File: src/rtl/clock_setup_controller.sv
// Run/set sequencer for the digital clock: owns the hour/minute edit registers,
// drives the display driver, and strobes a commit into the timekeeper.
module clock_setup_controller #(
    parameter int BLINK_DIV = 25000000,
    parameter int SCAN_DIV  = 100000
) (
    input  logic       clk,
    input  logic       rst,
    input  logic       btn_mode,
    input  logic       btn_next,
    input  logic       btn_inc,
    input  logic [3:0] cur_hu,
    input  logic [3:0] cur_hl,
    input  logic [3:0] cur_mu,
    input  logic [3:0] cur_ml,
    output logic [1:0] mode,
    output logic [1:0] location,
    output logic [3:0] disp_hu,
    output logic [3:0] disp_hl,
    output logic [3:0] disp_mu,
    output logic [3:0] disp_ml,
    output logic       blink_on,
    output logic       scan_tick,
    output logic       load,
    output logic [3:0] set_hu,
    output logic [3:0] set_hl,
    output logic [3:0] set_mu,
    output logic [3:0] set_ml
);

    localparam int BLINK_W = (BLINK_DIV > 1) ? $clog2(BLINK_DIV) : 1;
    localparam int SCAN_W  = (SCAN_DIV > 1) ? $clog2(SCAN_DIV) : 1;
    localparam logic [BLINK_W-1:0] BLINK_LAST = BLINK_W'(BLINK_DIV - 1);
    localparam logic [SCAN_W-1:0]  SCAN_LAST  = SCAN_W'(SCAN_DIV - 1);
    localparam logic [1:0] MODE_RUN   = 2'b01;
    localparam logic [1:0] MODE_SETUP = 2'b00;

    typedef enum logic [2:0] {
        ST_RUN    = 3'd0,
        ST_SET_HU = 3'd1,
        ST_SET_HL = 3'd2,
        ST_SET_MU = 3'd3,
        ST_SET_ML = 3'd4,
        ST_COMMIT = 3'd5
    } state_t;

    state_t             state_q;
    logic [1:0]         mode_q;
    logic [1:0]         location_q;
    logic               load_q;
    logic [3:0]         edit_hu_q, edit_hl_q, edit_mu_q, edit_ml_q;
    logic [BLINK_W-1:0] blink_cnt_q;
    logic               blink_on_q;
    logic [SCAN_W-1:0]  scan_cnt_q;
    logic               scan_tick_q;

    logic [3:0] hu_inc_d, hl_inc_d, mu_inc_d, ml_inc_d, hl_max, hl_after_hu_d;

    // Wrapping increments; anything at or beyond the digit's maximum (including
    // out-of-range values copied from the timekeeper) goes back to 0.
    always_comb begin
        hu_inc_d      = (edit_hu_q >= 4'd2) ? 4'd0 : edit_hu_q + 4'd1;
        hl_max        = (edit_hu_q < 4'd2) ? 4'd9 : 4'd3;
        hl_inc_d      = (edit_hl_q >= hl_max) ? 4'd0 : edit_hl_q + 4'd1;
        mu_inc_d      = (edit_mu_q >= 4'd5) ? 4'd0 : edit_mu_q + 4'd1;
        ml_inc_d      = (edit_ml_q >= 4'd9) ? 4'd0 : edit_ml_q + 4'd1;
        hl_after_hu_d = (hu_inc_d == 4'd2 && edit_hl_q > 4'd3) ? 4'd0 : edit_hl_q;
    end

    always_ff @(posedge clk) begin
        if (rst) begin
            state_q     <= ST_RUN;
            mode_q      <= MODE_RUN;
            location_q  <= 2'd0;
            load_q      <= 1'b0;
            edit_hu_q   <= 4'd0;
            edit_hl_q   <= 4'd0;
            edit_mu_q   <= 4'd0;
            edit_ml_q   <= 4'd0;
            blink_cnt_q <= '0;
            blink_on_q  <= 1'b1;
        end else begin
            load_q <= 1'b0;
            case (state_q)
                ST_RUN: begin
                    blink_cnt_q <= '0;
                    blink_on_q  <= 1'b1;
                    if (btn_mode) begin
                        state_q    <= ST_SET_HU;
                        mode_q     <= MODE_SETUP;
                        location_q <= 2'd0;
                        edit_hu_q  <= cur_hu;
                        edit_hl_q  <= cur_hl;
                        edit_mu_q  <= cur_mu;
                        edit_ml_q  <= cur_ml;
                    end
                end
                ST_SET_HU, ST_SET_HL, ST_SET_MU, ST_SET_ML: begin
                    if (btn_mode) begin
                        state_q     <= ST_RUN;
                        mode_q      <= MODE_RUN;
                        location_q  <= 2'd0;
                        blink_cnt_q <= '0;
                        blink_on_q  <= 1'b1;
                    end else if (btn_next) begin
                        blink_cnt_q <= '0;
                        blink_on_q  <= 1'b1;
                        case (state_q)
                            ST_SET_HU: state_q <= ST_SET_HL;
                            ST_SET_HL: state_q <= ST_SET_MU;
                            ST_SET_MU: state_q <= ST_SET_ML;
                            default:   state_q <= ST_COMMIT;
                        endcase
                        if (state_q == ST_SET_ML) begin
                            load_q     <= 1'b1;
                            mode_q     <= MODE_RUN;
                            location_q <= 2'd0;
                        end else begin
                            location_q <= location_q + 2'd1;
                        end
                    end else begin
                        if (blink_cnt_q == BLINK_LAST) begin
                            blink_cnt_q <= '0;
                            blink_on_q  <= ~blink_on_q;
                        end else begin
                            blink_cnt_q <= blink_cnt_q + BLINK_W'(1);
                        end
                        if (btn_inc) begin
                            case (state_q)
                                ST_SET_HU: begin
                                    edit_hu_q <= hu_inc_d;
                                    edit_hl_q <= hl_after_hu_d;
                                end
                                ST_SET_HL: edit_hl_q <= hl_inc_d;
                                ST_SET_MU: edit_mu_q <= mu_inc_d;
                                default:   edit_ml_q <= ml_inc_d;
                            endcase
                        end
                    end
                end
                ST_COMMIT: begin
                    state_q     <= ST_RUN;
                    mode_q      <= MODE_RUN;
                    location_q  <= 2'd0;
                    blink_cnt_q <= '0;
                    blink_on_q  <= 1'b1;
                end
                default: begin
                    state_q     <= ST_RUN;
                    mode_q      <= MODE_RUN;
                    location_q  <= 2'd0;
                    blink_cnt_q <= '0;
                    blink_on_q  <= 1'b1;
                end
            endcase
        end
    end

    // Free-running scan divider; the tick lands on the cycle after the wrap.
    always_ff @(posedge clk) begin
        if (rst) begin
            scan_cnt_q  <= '0;
            scan_tick_q <= 1'b0;
        end else if (scan_cnt_q == SCAN_LAST) begin
            scan_cnt_q  <= '0;
            scan_tick_q <= 1'b1;
        end else begin
            scan_cnt_q  <= scan_cnt_q + SCAN_W'(1);
            scan_tick_q <= 1'b0;
        end
    end

    // Outside RUN (edit and the commit cycle) the display shows the edit registers.
    always_comb begin
        if (state_q == ST_RUN) begin
            disp_hu = cur_hu;
            disp_hl = cur_hl;
            disp_mu = cur_mu;
            disp_ml = cur_ml;
        end else begin
            disp_hu = edit_hu_q;
            disp_hl = edit_hl_q;
            disp_mu = edit_mu_q;
            disp_ml = edit_ml_q;
        end
    end

    assign mode      = mode_q;
    assign location  = location_q;
    assign load      = load_q;
    assign blink_on  = blink_on_q;
    assign scan_tick = scan_tick_q;
    assign set_hu    = edit_hu_q;
    assign set_hl    = edit_hl_q;
    assign set_mu    = edit_mu_q;
    assign set_ml    = edit_ml_q;

endmodule

File: config.mk
export PLATFORM = asap7
export DESIGN_NAME = clock_setup_controller
export DESIGN_NICKNAME = d
export VERILOG_FILES = /design/src/rtl/clock_setup_controller.sv
export SDC_FILE = /design/constraint.sdc
export NUM_CORES = 1
export LEC_CHECK = 0
export ABC_CLOCK_PERIOD_IN_PS = 580
export BUFFER_PORTS_ARGS = -buffer_cell BUFx2_ASAP7_75t_R
export CAP_MARGIN = 15
export CORE_UTILIZATION = 29
export CORNER = WC
export DETAILED_ROUTE_END_ITERATION = 12
export PLACE_DENSITY = 0.56
export SLEW_MARGIN = 10
export SYNTH_ARGS = -nofsm -noshare
export SYNTH_HDL_FRONTEND = slang
export SYNTH_SLANG_ARGS = --single-unit
export TNS_END_PERCENT = 10
File: constraint.sdc
# times in ps, capacitances in fF
create_clock -name clk -period 580 [get_ports clk]
set_clock_uncertainty 20 [all_clocks]
set_input_delay 87 -clock clk [delete_from_list [all_inputs] [get_ports clk]]
set_output_delay 87 -clock clk [all_outputs]
set_load 3 [all_outputs]
==> impl_metrics.yaml, run 1 <==
run_status:
  outcome: "finished clean"
detailed_routing:
  drc: 0
  drtPass1Iterations: 4
  wl_m2_um: 416
  dr.first_iter.drc_count: 76
  m3_wirelength_um: 475
  drtAntennaViolNets: 0
  vias: 3816
  drt-total-wl_mm: 1.02
  vias_per_cell: 6.59
  wire_per_inst_um: 1.75
  wl_m4_um: 106
critical_path:
  worstPathRequired_ps: 473
  worstSetupEndpointType: "output port"
  reg2reg_slack_ps: 38
  worstSetupPathType: "reg -> out"
  crit_fanout: 24
  crit_start: "state_q[1]"
  r2r-start: "blink_cnt_q[1]"
  cp-start-kind: "register"
  arrival_ps: 449
global_routing:
  grt_max_degree: 25
  grt_pass1_wl_mm: 1.67
  grt.m2_usage_pct: 11.4
  grt_overflow: 0
  globalRoutem4Util_pct: 2.99
  grt_pass1_vias: 3601
  track_usage_pct: 5.20
  grt_use_m3_pct: 9.93
  grt-busiest-layer: "M2"
power_and_ir_drop:
  leakagePower_nw: 761
  ir_drop_mv: 1.14
  powerDensity_mw_per_mm2: 4580
logic_synthesis:
  synth_area_leaders: "DFFHQNx1 (37%), AND3x1 (7.1%), NAND2x1 (5.8%), AO21x1 (4.3%), OR3x1 (4.1%)"
  synth_cells: 426
  syn-num-nets: 447
  synth_area_sq_um: 53.1
  ys_types: 31
  seq_area_frac_synth_pct: 36.8
  synth_top_area_share_pct: 36.8
  synth_warnings: 1
  avgSynthCellArea_sq_um: 0.125
  yosysTopAreaCell: "DFFHQNx1"
  synth_flop_cell: "DFFHQNx1"
  ys_async_sr_fraction_pct: 0
  ys_ff_latch: 67
timing:
  period_needed_ps: 556
  fin_tns_setup_ps: 0
  tightestPinTransition_ps: 209
  relSlewSlack_pct: 34.7
  rsz0062_at_grt: "no"
  setup_viol: 0
  slew_violations: 0
  hold_ws_ps: 15.2
  hold_violations: 0
  max_freq_mhz: 1800
  period_share_pct: 95.9
finish:
  final_cell_mix: "BUFx2 (68), DFFHQNx1 (67), AND3x1 (43)"
  drive_gt1_share_pct: 34.7
  final_nets: 497
  final_common_cell: "BUFx2"
  finalNonFillerCells: 579
  synthToLayoutAreaGrowth_pct: 15.4
  num_antenna_cells: 0
clocking:
  cts_hold_buf: 0
  htreeDepth: 3
  clock_latency_ps: 91
  cts_made_buffers: 9
  cts_resized: 2
  tritoncts: "built"
  clk_pin_slew_worst_paths_ps: 35
  cts_setup_buffers: 0
  clockBufferDepth: 2
  clock-root-buffer: "BUFx4"
  cts_sinks: 67
min_path:
  min-delay-start: "btn_next"
  hp-class: "in -> reg"
die:
  pin_count: 60
  die_h_um: 15.5
  core_sq_um: 179
  dieArea_sq_um: 241
  die_w_um: 15.5
  rows: 49
  start_util_pct: 29.7
placed_design:
  dp_hpwl_um: 765
  io_buffers: 58
  placedCellCount: 563
  gp_congestion: 0.547
flow_run:
  cap_violations: 0
power breakdown:
group          switching [mW]  leakage (nW)  total [mW]  internal, mW
logic                  0.0228           527      0.0435        0.0201
registers             0.00449           174       0.116         0.111
clock network          0.0408          59.1       0.121        0.0804
registers in the layout, indices dropped and copies added (netlist names):
name         count
blink_cnt_q     25
blink_on         1
load             1
location         2
mode             1
scan_cnt_q      17
scan_tick        1
set_hl           4
set_hu           4
set_ml           4
set_mu           4
state_q          3
worst max-delay path, cell delays in order (launching register included):
cell and delay, ps:
DFFHQNx1 87, BUFx3 53, AND3x1 49, BUFx5 57, NOR2x1 28, AO21x1 37, BUFx2 37
path summary, 6_finish.rpt:
| path | end | depth (start not counted) |
|---|---|---|
| setup / recovery | disp_mu[0] | 6 |
| setup reg to reg | blink_cnt_q[21] | 5 |
| hold reg to reg | blink_cnt_q[4] | 2 |
| hold / removal | load | 2 |
cells by family after synthesis:
kind of cell,Yosys count,share of synthesized area [%]
buf+inv,67,8.15
flops,67,36.8
xor+xnor,14,4.23
simple gates,196,33.7
compound gates,81,17.1
other cells,1,0.0823
per-layer routing:
| metal | share of wire [%] | up-vias |
|---|---|---|
| M7 | 0 | - |
| M6 | 0 | 0 |
| M5 | 1.7 | 0 |
| M4 | 10 | 26 |
| M3 | 47 | 182 |
| M2 | 41 | 2038 |
| M1 | - | 1570 |
cell usage after synthesis, types with 8 or more instances:
library cell / number
AND2x2: 20
AND3x1: 43
AND4x1: 12
AO21x1: 26
BUFx2: 22
DFFHQNx1: 67
INVx1: 37
NAND2x1: 35
NOR2x1: 23
OA211x2: 14
OA21x2: 10
OAI21x1: 14
OR2x2: 12
OR3x1: 25
OR4x1: 8
XOR2x2: 8
final cells by class:
class                   count  area (sq um)
repair buffers             69          5.09
clock inverters             1         0.102
fillers                   872           117
tie cells                   1        0.0437
flip-flops and latches     67          19.5
well taps                  98          2.86
clock buffers              15          2.86
inverters                  37          1.62
multi-input cells         291          29.2
metrics by stage:
step | total power [mW] | util [%] | setup WS [ps] | cell area [sq um]
after detailed placement | 0.164 | 32.7 | 40.9 | 58.3
after floorplan | 0.154 | - | 65.8 | 53.1
after global placement | 0.164 | 32.7 | 50.8 | 58.3
after global routing | 0.289 | 34.3 | 4.91 | 61.3
final | 0.281 | 34.3 | 23.6 | 61.3
after CTS | 0.282 | 34.3 | 11.0 | 61.3
Note: power is estimated with default switching activity, not from simulation.
==> inputs of run 2 (changes only) <==
--- a/config.mk
+++ b/config.mk
@@ -5,13 +5,13 @@
 export SDC_FILE = /design/constraint.sdc
 export NUM_CORES = 1
 export LEC_CHECK = 0
-export ABC_CLOCK_PERIOD_IN_PS = 580
+export ABC_CLOCK_PERIOD_IN_PS = 467
 export BUFFER_PORTS_ARGS = -buffer_cell BUFx2_ASAP7_75t_R
 export CAP_MARGIN = 15
 export CORE_UTILIZATION = 29
 export CORNER = WC
 export DETAILED_ROUTE_END_ITERATION = 12
-export PLACE_DENSITY = 0.56
+export PLACE_DENSITY = 0.58
 export SLEW_MARGIN = 10
 export SYNTH_ARGS = -nofsm -noshare
 export SYNTH_HDL_FRONTEND = slang
==> constraint.sdc (replaced) <==
# times in ps, capacitances in fF
create_clock -name clk -period 467 [get_ports clk]
set_clock_uncertainty 20 [all_clocks]
set_input_delay 70.05 -clock clk [delete_from_list [all_inputs] [get_ports clk]]
set_output_delay 70.05 -clock clk [all_outputs]
set_load 3 [all_outputs]
==> impl_metrics.yaml, run 2 (synthesis gave the netlist of run 1 again) <==
critical_path:
  worstPathRequired_ps: 377
  critPathTopFamily: "buffers and inverters"
  r2r-start: "blink_cnt_q[4]"
  r2r_cells: 6
  worstSetupEndpointType: "output port"
  cp_slowest_cell: "DFFHQNx1"
  worstSetupPathType: "reg -> out"
  crit_chain: "BUFx6f > AND3x4 > BUFx6f > NOR2x1 > AO21x1 > BUFx3"
  max_stage_delay_ps: 90
  arrival_ps: 388
  reg2reg_slack_ps: 6
  crit_fanout: 6
  r2r-end: "blink_cnt_q[24]"
  cp_common_cell: "BUFx6f"
  crit_cells: 6
  crit_end: "disp_hu[0]"
  crit_start: "state_q[0]"
  cp-start-kind: "register"
  path_buf_inv: 3
power_and_ir_drop:
  powerDensity_mw_per_mm2: 4630
  ir_drop_mv: 0.955
  leakagePower_nw: 809
detailed_routing:
  wire_per_inst_um: 1.79
  drtPass1Iterations: 4
  vias: 3919
  drc: 0
  drtAntennaViolNets: 0
  dr.first_iter.drc_count: 80
  vias_per_cell: 6.40
  drt-total-wl_mm: 1.09
global_routing:
  globalRoutem4Util_pct: 2.55
  grt-busiest-layer: "M2"
  grt_overflow: 0
  grt_pass1_vias: 3874
  grt_use_m3_pct: 10.7
  grt.m2_usage_pct: 12.3
  grt_max_degree: 26
  grt_pass1_wl_mm: 1.79
  track_usage_pct: 5.51
timing:
  hold_ws_ps: 3.13
  max_freq_mhz: 2090
  relSlewSlack_pct: 38.0
  period_share_pct: 102
  fin_ws_ps: -10.6
  slew_violations: 0
  hold_violations: 0
  rsz0062_at_grt: "yes"
  period_needed_ps: 478
  setup_viol: 16
  tightestPinTransition_ps: 199
placed_design:
  dpl-instance-area_sq_um: 60.5
  gp_congestion: 0.531
  io_buffers: 58
  placedCellCount: 590
  dp_hpwl_um: 801
die:
  die_w_um: 15.5
  core_sq_um: 179
  dieArea_sq_um: 241
  pin_count: 60
  start_util_pct: 29.7
  die_h_um: 15.5
  rows: 49
clocking:
  clk_pin_slew_worst_paths_ps: 33
  clock_latency_ps: 90
  htreeDepth: 3
  clock-root-buffer: "BUFx4"
  cts_sinks: 67
  tritoncts: "built"
  cts_made_buffers: 9
  clockBufferDepth: 2
finish:
  synthToLayoutAreaGrowth_pct: 19.5
  fin_area_sq_um: 63.5
  top_regs: "blink_cnt_q x25, scan_cnt_q x17"
  largest_register_ffs: 25
  num_antenna_cells: 0
  final_common_cell: "BUFx2"
  regMostFlops: "blink_cnt_q"
  final_cell_mix: "BUFx2 (82), DFFHQNx1 (67), AND3x1 (42)"
  drive_gt1_share_pct: 39.3
  final_nets: 531
  finalNonFillerCells: 612
flow_run:
  cap_violations: 0
run_status:
  violations: "negative setup slack"
  outcome: "complete, but fails checks"
min_path:
  hp-class: "in -> reg"
  min-delay-start: "rst"
-- run 2: cell count changes in the layout (fill, tap and decap cells not counted), moves of 2 or more --
cell	before	now
BUFx12f	0	2
BUFx3	1	16
BUFx24	4	0
BUFx2	68	82
BUFx6f	0	5
-- run 2: how the worst min path moves through the flow --
stage / endpoint / slack, ps / cells past startpoint
after detailed placement: blink_cnt_q[11] / 83 / 2
after global placement: blink_cnt_q[11] / 83 / 2
final: set_hl[1] / 3 / 2
after global routing: set_hl[1] / 2 / 2
after floorplan: set_mu[3] / 75 / 3
after CTS: set_mu[3] / 3 / 4
-- run 2: routing by layer --
metal,part of all wire (%),wire [um],up-vias
M1,-,-,1637
M2,42,457,2094
M3,48,520,159
M4,8.4,92,29
M5,2.0,22,0
M6,0,0,0
M7,0,0,-
-- run 2: layout make-up --
| class | count | area, sq um |
|---|---|---|
| fill | 844 | 115 |
| multi-input combinational | 291 | 29.3 |
| sequential | 67 | 19.5 |
| timing repair buffer | 103 | 8.49 |
| tap | 98 | 2.86 |
| inverter | 37 | 1.62 |
| clock buffer | 14 | 1.50 |
| clock inverter | 1 | 0.0729 |
| tie | 1 | 0.0437 |
-- run 2: what timing repair did --
action | CTS | global route
resized for setup | 32 | 0
gates cloned | 2 | 0
hold endpoints to repair | 1 | 0
endpoints found under the setup margin | 16 | 24
hold buffers | 1 | 0
pin swaps | 1 | 3
setup buffers | 3 | 1
-- run 2: metrics by stage --
stage / utilization [%] / power (mW) / setup WS [ps] / setup TNS, ps
after floorplan: - / 0.191 / -47.2 / -245
after global routing: 35.5 / 0.302 / -23.1 / -312
after detailed placement: 33.9 / 0.204 / 7.44 / 0
final: 35.5 / 0.294 / -10.6 / -113
after CTS: 35.5 / 0.295 / -12.6 / -145
after global placement: 33.9 / 0.204 / 12.4 / 0
-- run 2: power by group --
part	switching (mW)	total (mW)	internal, mW	leakage (nW)
sequential	0.00434	0.143	0.139	174
combinational	0.0309	0.0605	0.0290	609
clock	0.0463	0.0903	0.0441	25.8
==> inputs of run 3 (changes only) <==
--- a/config.mk
+++ b/config.mk
@@ -6,7 +6,7 @@
 export NUM_CORES = 1
 export LEC_CHECK = 0
 export ABC_CLOCK_PERIOD_IN_PS = 467
-export BUFFER_PORTS_ARGS = -buffer_cell BUFx2_ASAP7_75t_R
+export BUFFER_PORTS_ARGS = -buffer_cell BUFx3_ASAP7_75t_R
 export CAP_MARGIN = 15
 export CORE_UTILIZATION = 29
 export CORNER = WC
==> impl_metrics.yaml, run 3 (synthesis gave the netlist of run 1 again) <==
run_status:
  outcome: "finished clean"
power_and_ir_drop:
  leakagePower_nw: 834
  pwr-share-comb_pct: 20.7
  powerDensity_mw_per_mm2: 4640
  netSwitchingPower_uw: 80.6
  ir_drop_mv: 1.13
  seqPwrFrac_pct: 48.3
  swShare_pct: 27.2
  clockPowerShare_pct: 31.0
  internal_power_uw: 215
clocking:
  htreeDepth: 3
  clk_pin_slew_worst_paths_ps: 33
  tritoncts: "built"
  cts_made_buffers: 9
  clock-root-buffer: "BUFx4"
  cts_sinks: 67
  clockBufferDepth: 2
  clock_latency_ps: 90
critical_path:
  max_stage_delay_ps: 98
  cp-start-kind: "register"
  r2r_cells: 6
  cp_slowest_cell: "DFFHQNx1"
  worstSetupEndpointType: "output port"
  arrival_ps: 375
  worstPathRequired_ps: 377
  worstSetupPathType: "reg -> out"
  crit_fanout: 13
  r2r-start: "blink_cnt_q[0]"
  r2r-end: "blink_cnt_q[22]"
  reg2reg_slack_ps: 4
  crit_chain: "AND3x4 > BUFx12f > NOR2x1 > AO21x1 > BUFx3"
finish:
  multiInputGateArea_sq_um: 29.4
  nFillCells: 850
  register_area_sq_um: 19.5
  regMostFlops: "blink_cnt_q"
  top_regs: "blink_cnt_q x25, scan_cnt_q x17"
  final_common_cell: "DFFHQNx1"
  fin_area_sq_um: 63.9
  num_antenna_cells: 0
  final_nets: 531
  largest_register_ffs: 25
  synthToLayoutAreaGrowth_pct: 20.4
  drive_gt1_share_pct: 39.5
  finalNonFillerCells: 612
  final_cell_mix: "DFFHQNx1 (67), BUFx3 (58), BUFx2 (42)"
placed_design:
  post-place-ws_ps: 2.87
  gp_congestion: 0.532
  dp_hpwl_um: 830
  placedCellCount: 593
  io_buffers: 58
  dpl-instance-area_sq_um: 61.7
global_routing:
  grt_overflow: 0
  grt_max_degree: 26
  grt_pass1_wl_mm: 1.79
  grt_pass1_vias: 3883
  track_usage_pct: 5.57
die:
  dieArea_sq_um: 241
  die_w_um: 15.5
  core_sq_um: 179
  pin_count: 60
  start_util_pct: 29.7
  die_h_um: 15.5
  rows: 49
timing:
  hold_ws_ps: 11.1
  period_share_pct: 99.5
  max_freq_mhz: 2150
  fin_ws_ps: 2.27
  fin_tns_setup_ps: 0
  hold_violations: 0
  tightestPinTransition_ps: 198
  rsz0062_at_grt: "yes"
  setup_viol: 0
  period_needed_ps: 465
  slew_violations: 0
  relSlewSlack_pct: 38.2
detailed_routing:
  wire_per_inst_um: 1.77
  vias: 3971
  dr.first_iter.drc_count: 85
  drt-total-wl_mm: 1.08
  drtPass1Iterations: 3
  vias_per_cell: 6.49
  drc: 0
  drtAntennaViolNets: 0
flow_run:
  cap_violations: 0
min_path:
  min-delay-start: "rst"
  min_path_cells: 3
  hp-class: "in -> reg"
  min_to: "set_hl[1]"
## run 3: cell types whose count changed in the layout (fill, tap and decap cells not counted)
cell,before,now
AND3x1,42,41
AND3x2,4,5
BUFx10,1,2
BUFx12f,2,1
BUFx4f,2,0
BUFx2,82,42
BUFx3,16,58
## run 3: layer usage
metal	GRT usage, %	wire length, um
M4	2.91	103
M7	0	0
M3	11.1	521
M2	11.5	429
M5	1.71	28
M6	0	0
## run 3: worst max-delay path, delay by kind of cell (launching register included)
| kind | cells | cell delay, ps |
|---|---|---|
| simple gates | 2 | 75 |
| flops | 1 | 98 |
| compound gates | 1 | 40 |
| buf+inv | 2 | 69 |
## run 3: final cells by class
type,count,area share [%]
Tap cell,98,4.47
Inverter,37,2.53
Sequential cell,67,30.6
Clock inverter,1,0.114
Multi-Input combinational cell,291,45.9
Tie cell,1,0.0684
Clock buffer,14,2.42
Timing Repair Buffer,103,13.9
## run 3: what timing repair did
action	CTS	global route
resized for setup	7	2
hold buffers	2	1
pin swaps	1	7
setup buffers	1	0
hold endpoints to repair	6	1
setup endpoints to repair	17	27
## run 3: how the worst max path moves through the flow
stage,start,to
after floorplan,blink_cnt_q[0],blink_cnt_q[23]
after global placement,blink_cnt_q[4],blink_cnt_q[21]
after detailed placement,blink_cnt_q[4],blink_cnt_q[22]
after CTS,state_q[1],disp_ml[0]
after global routing,state_q[0],disp_ml[0]
final,state_q[1],disp_ml[0]
## run 3: metrics by stage
step	total power, mW	util (%)
2_1_floorplan	0.191	-
3_3_place_gp	0.208	34.5
3_5_place_dp	0.208	34.5
4_1_cts	0.298	35.7
5_1_grt	0.306	35.8
6_report	0.297	35.8
## run 3: power groups by stage
stage,clock [mW],combinational [mW],sequential (mW)
4_1_cts,0.0929,0.0617,0.143
6_report,0.0920,0.0613,0.143
5_1_grt,0.0978,0.0642,0.144
2_1_floorplan,0,0.0427,0.148
3_3_place_gp,0,0.0598,0.149
3_5_place_dp,0,0.0600,0.149
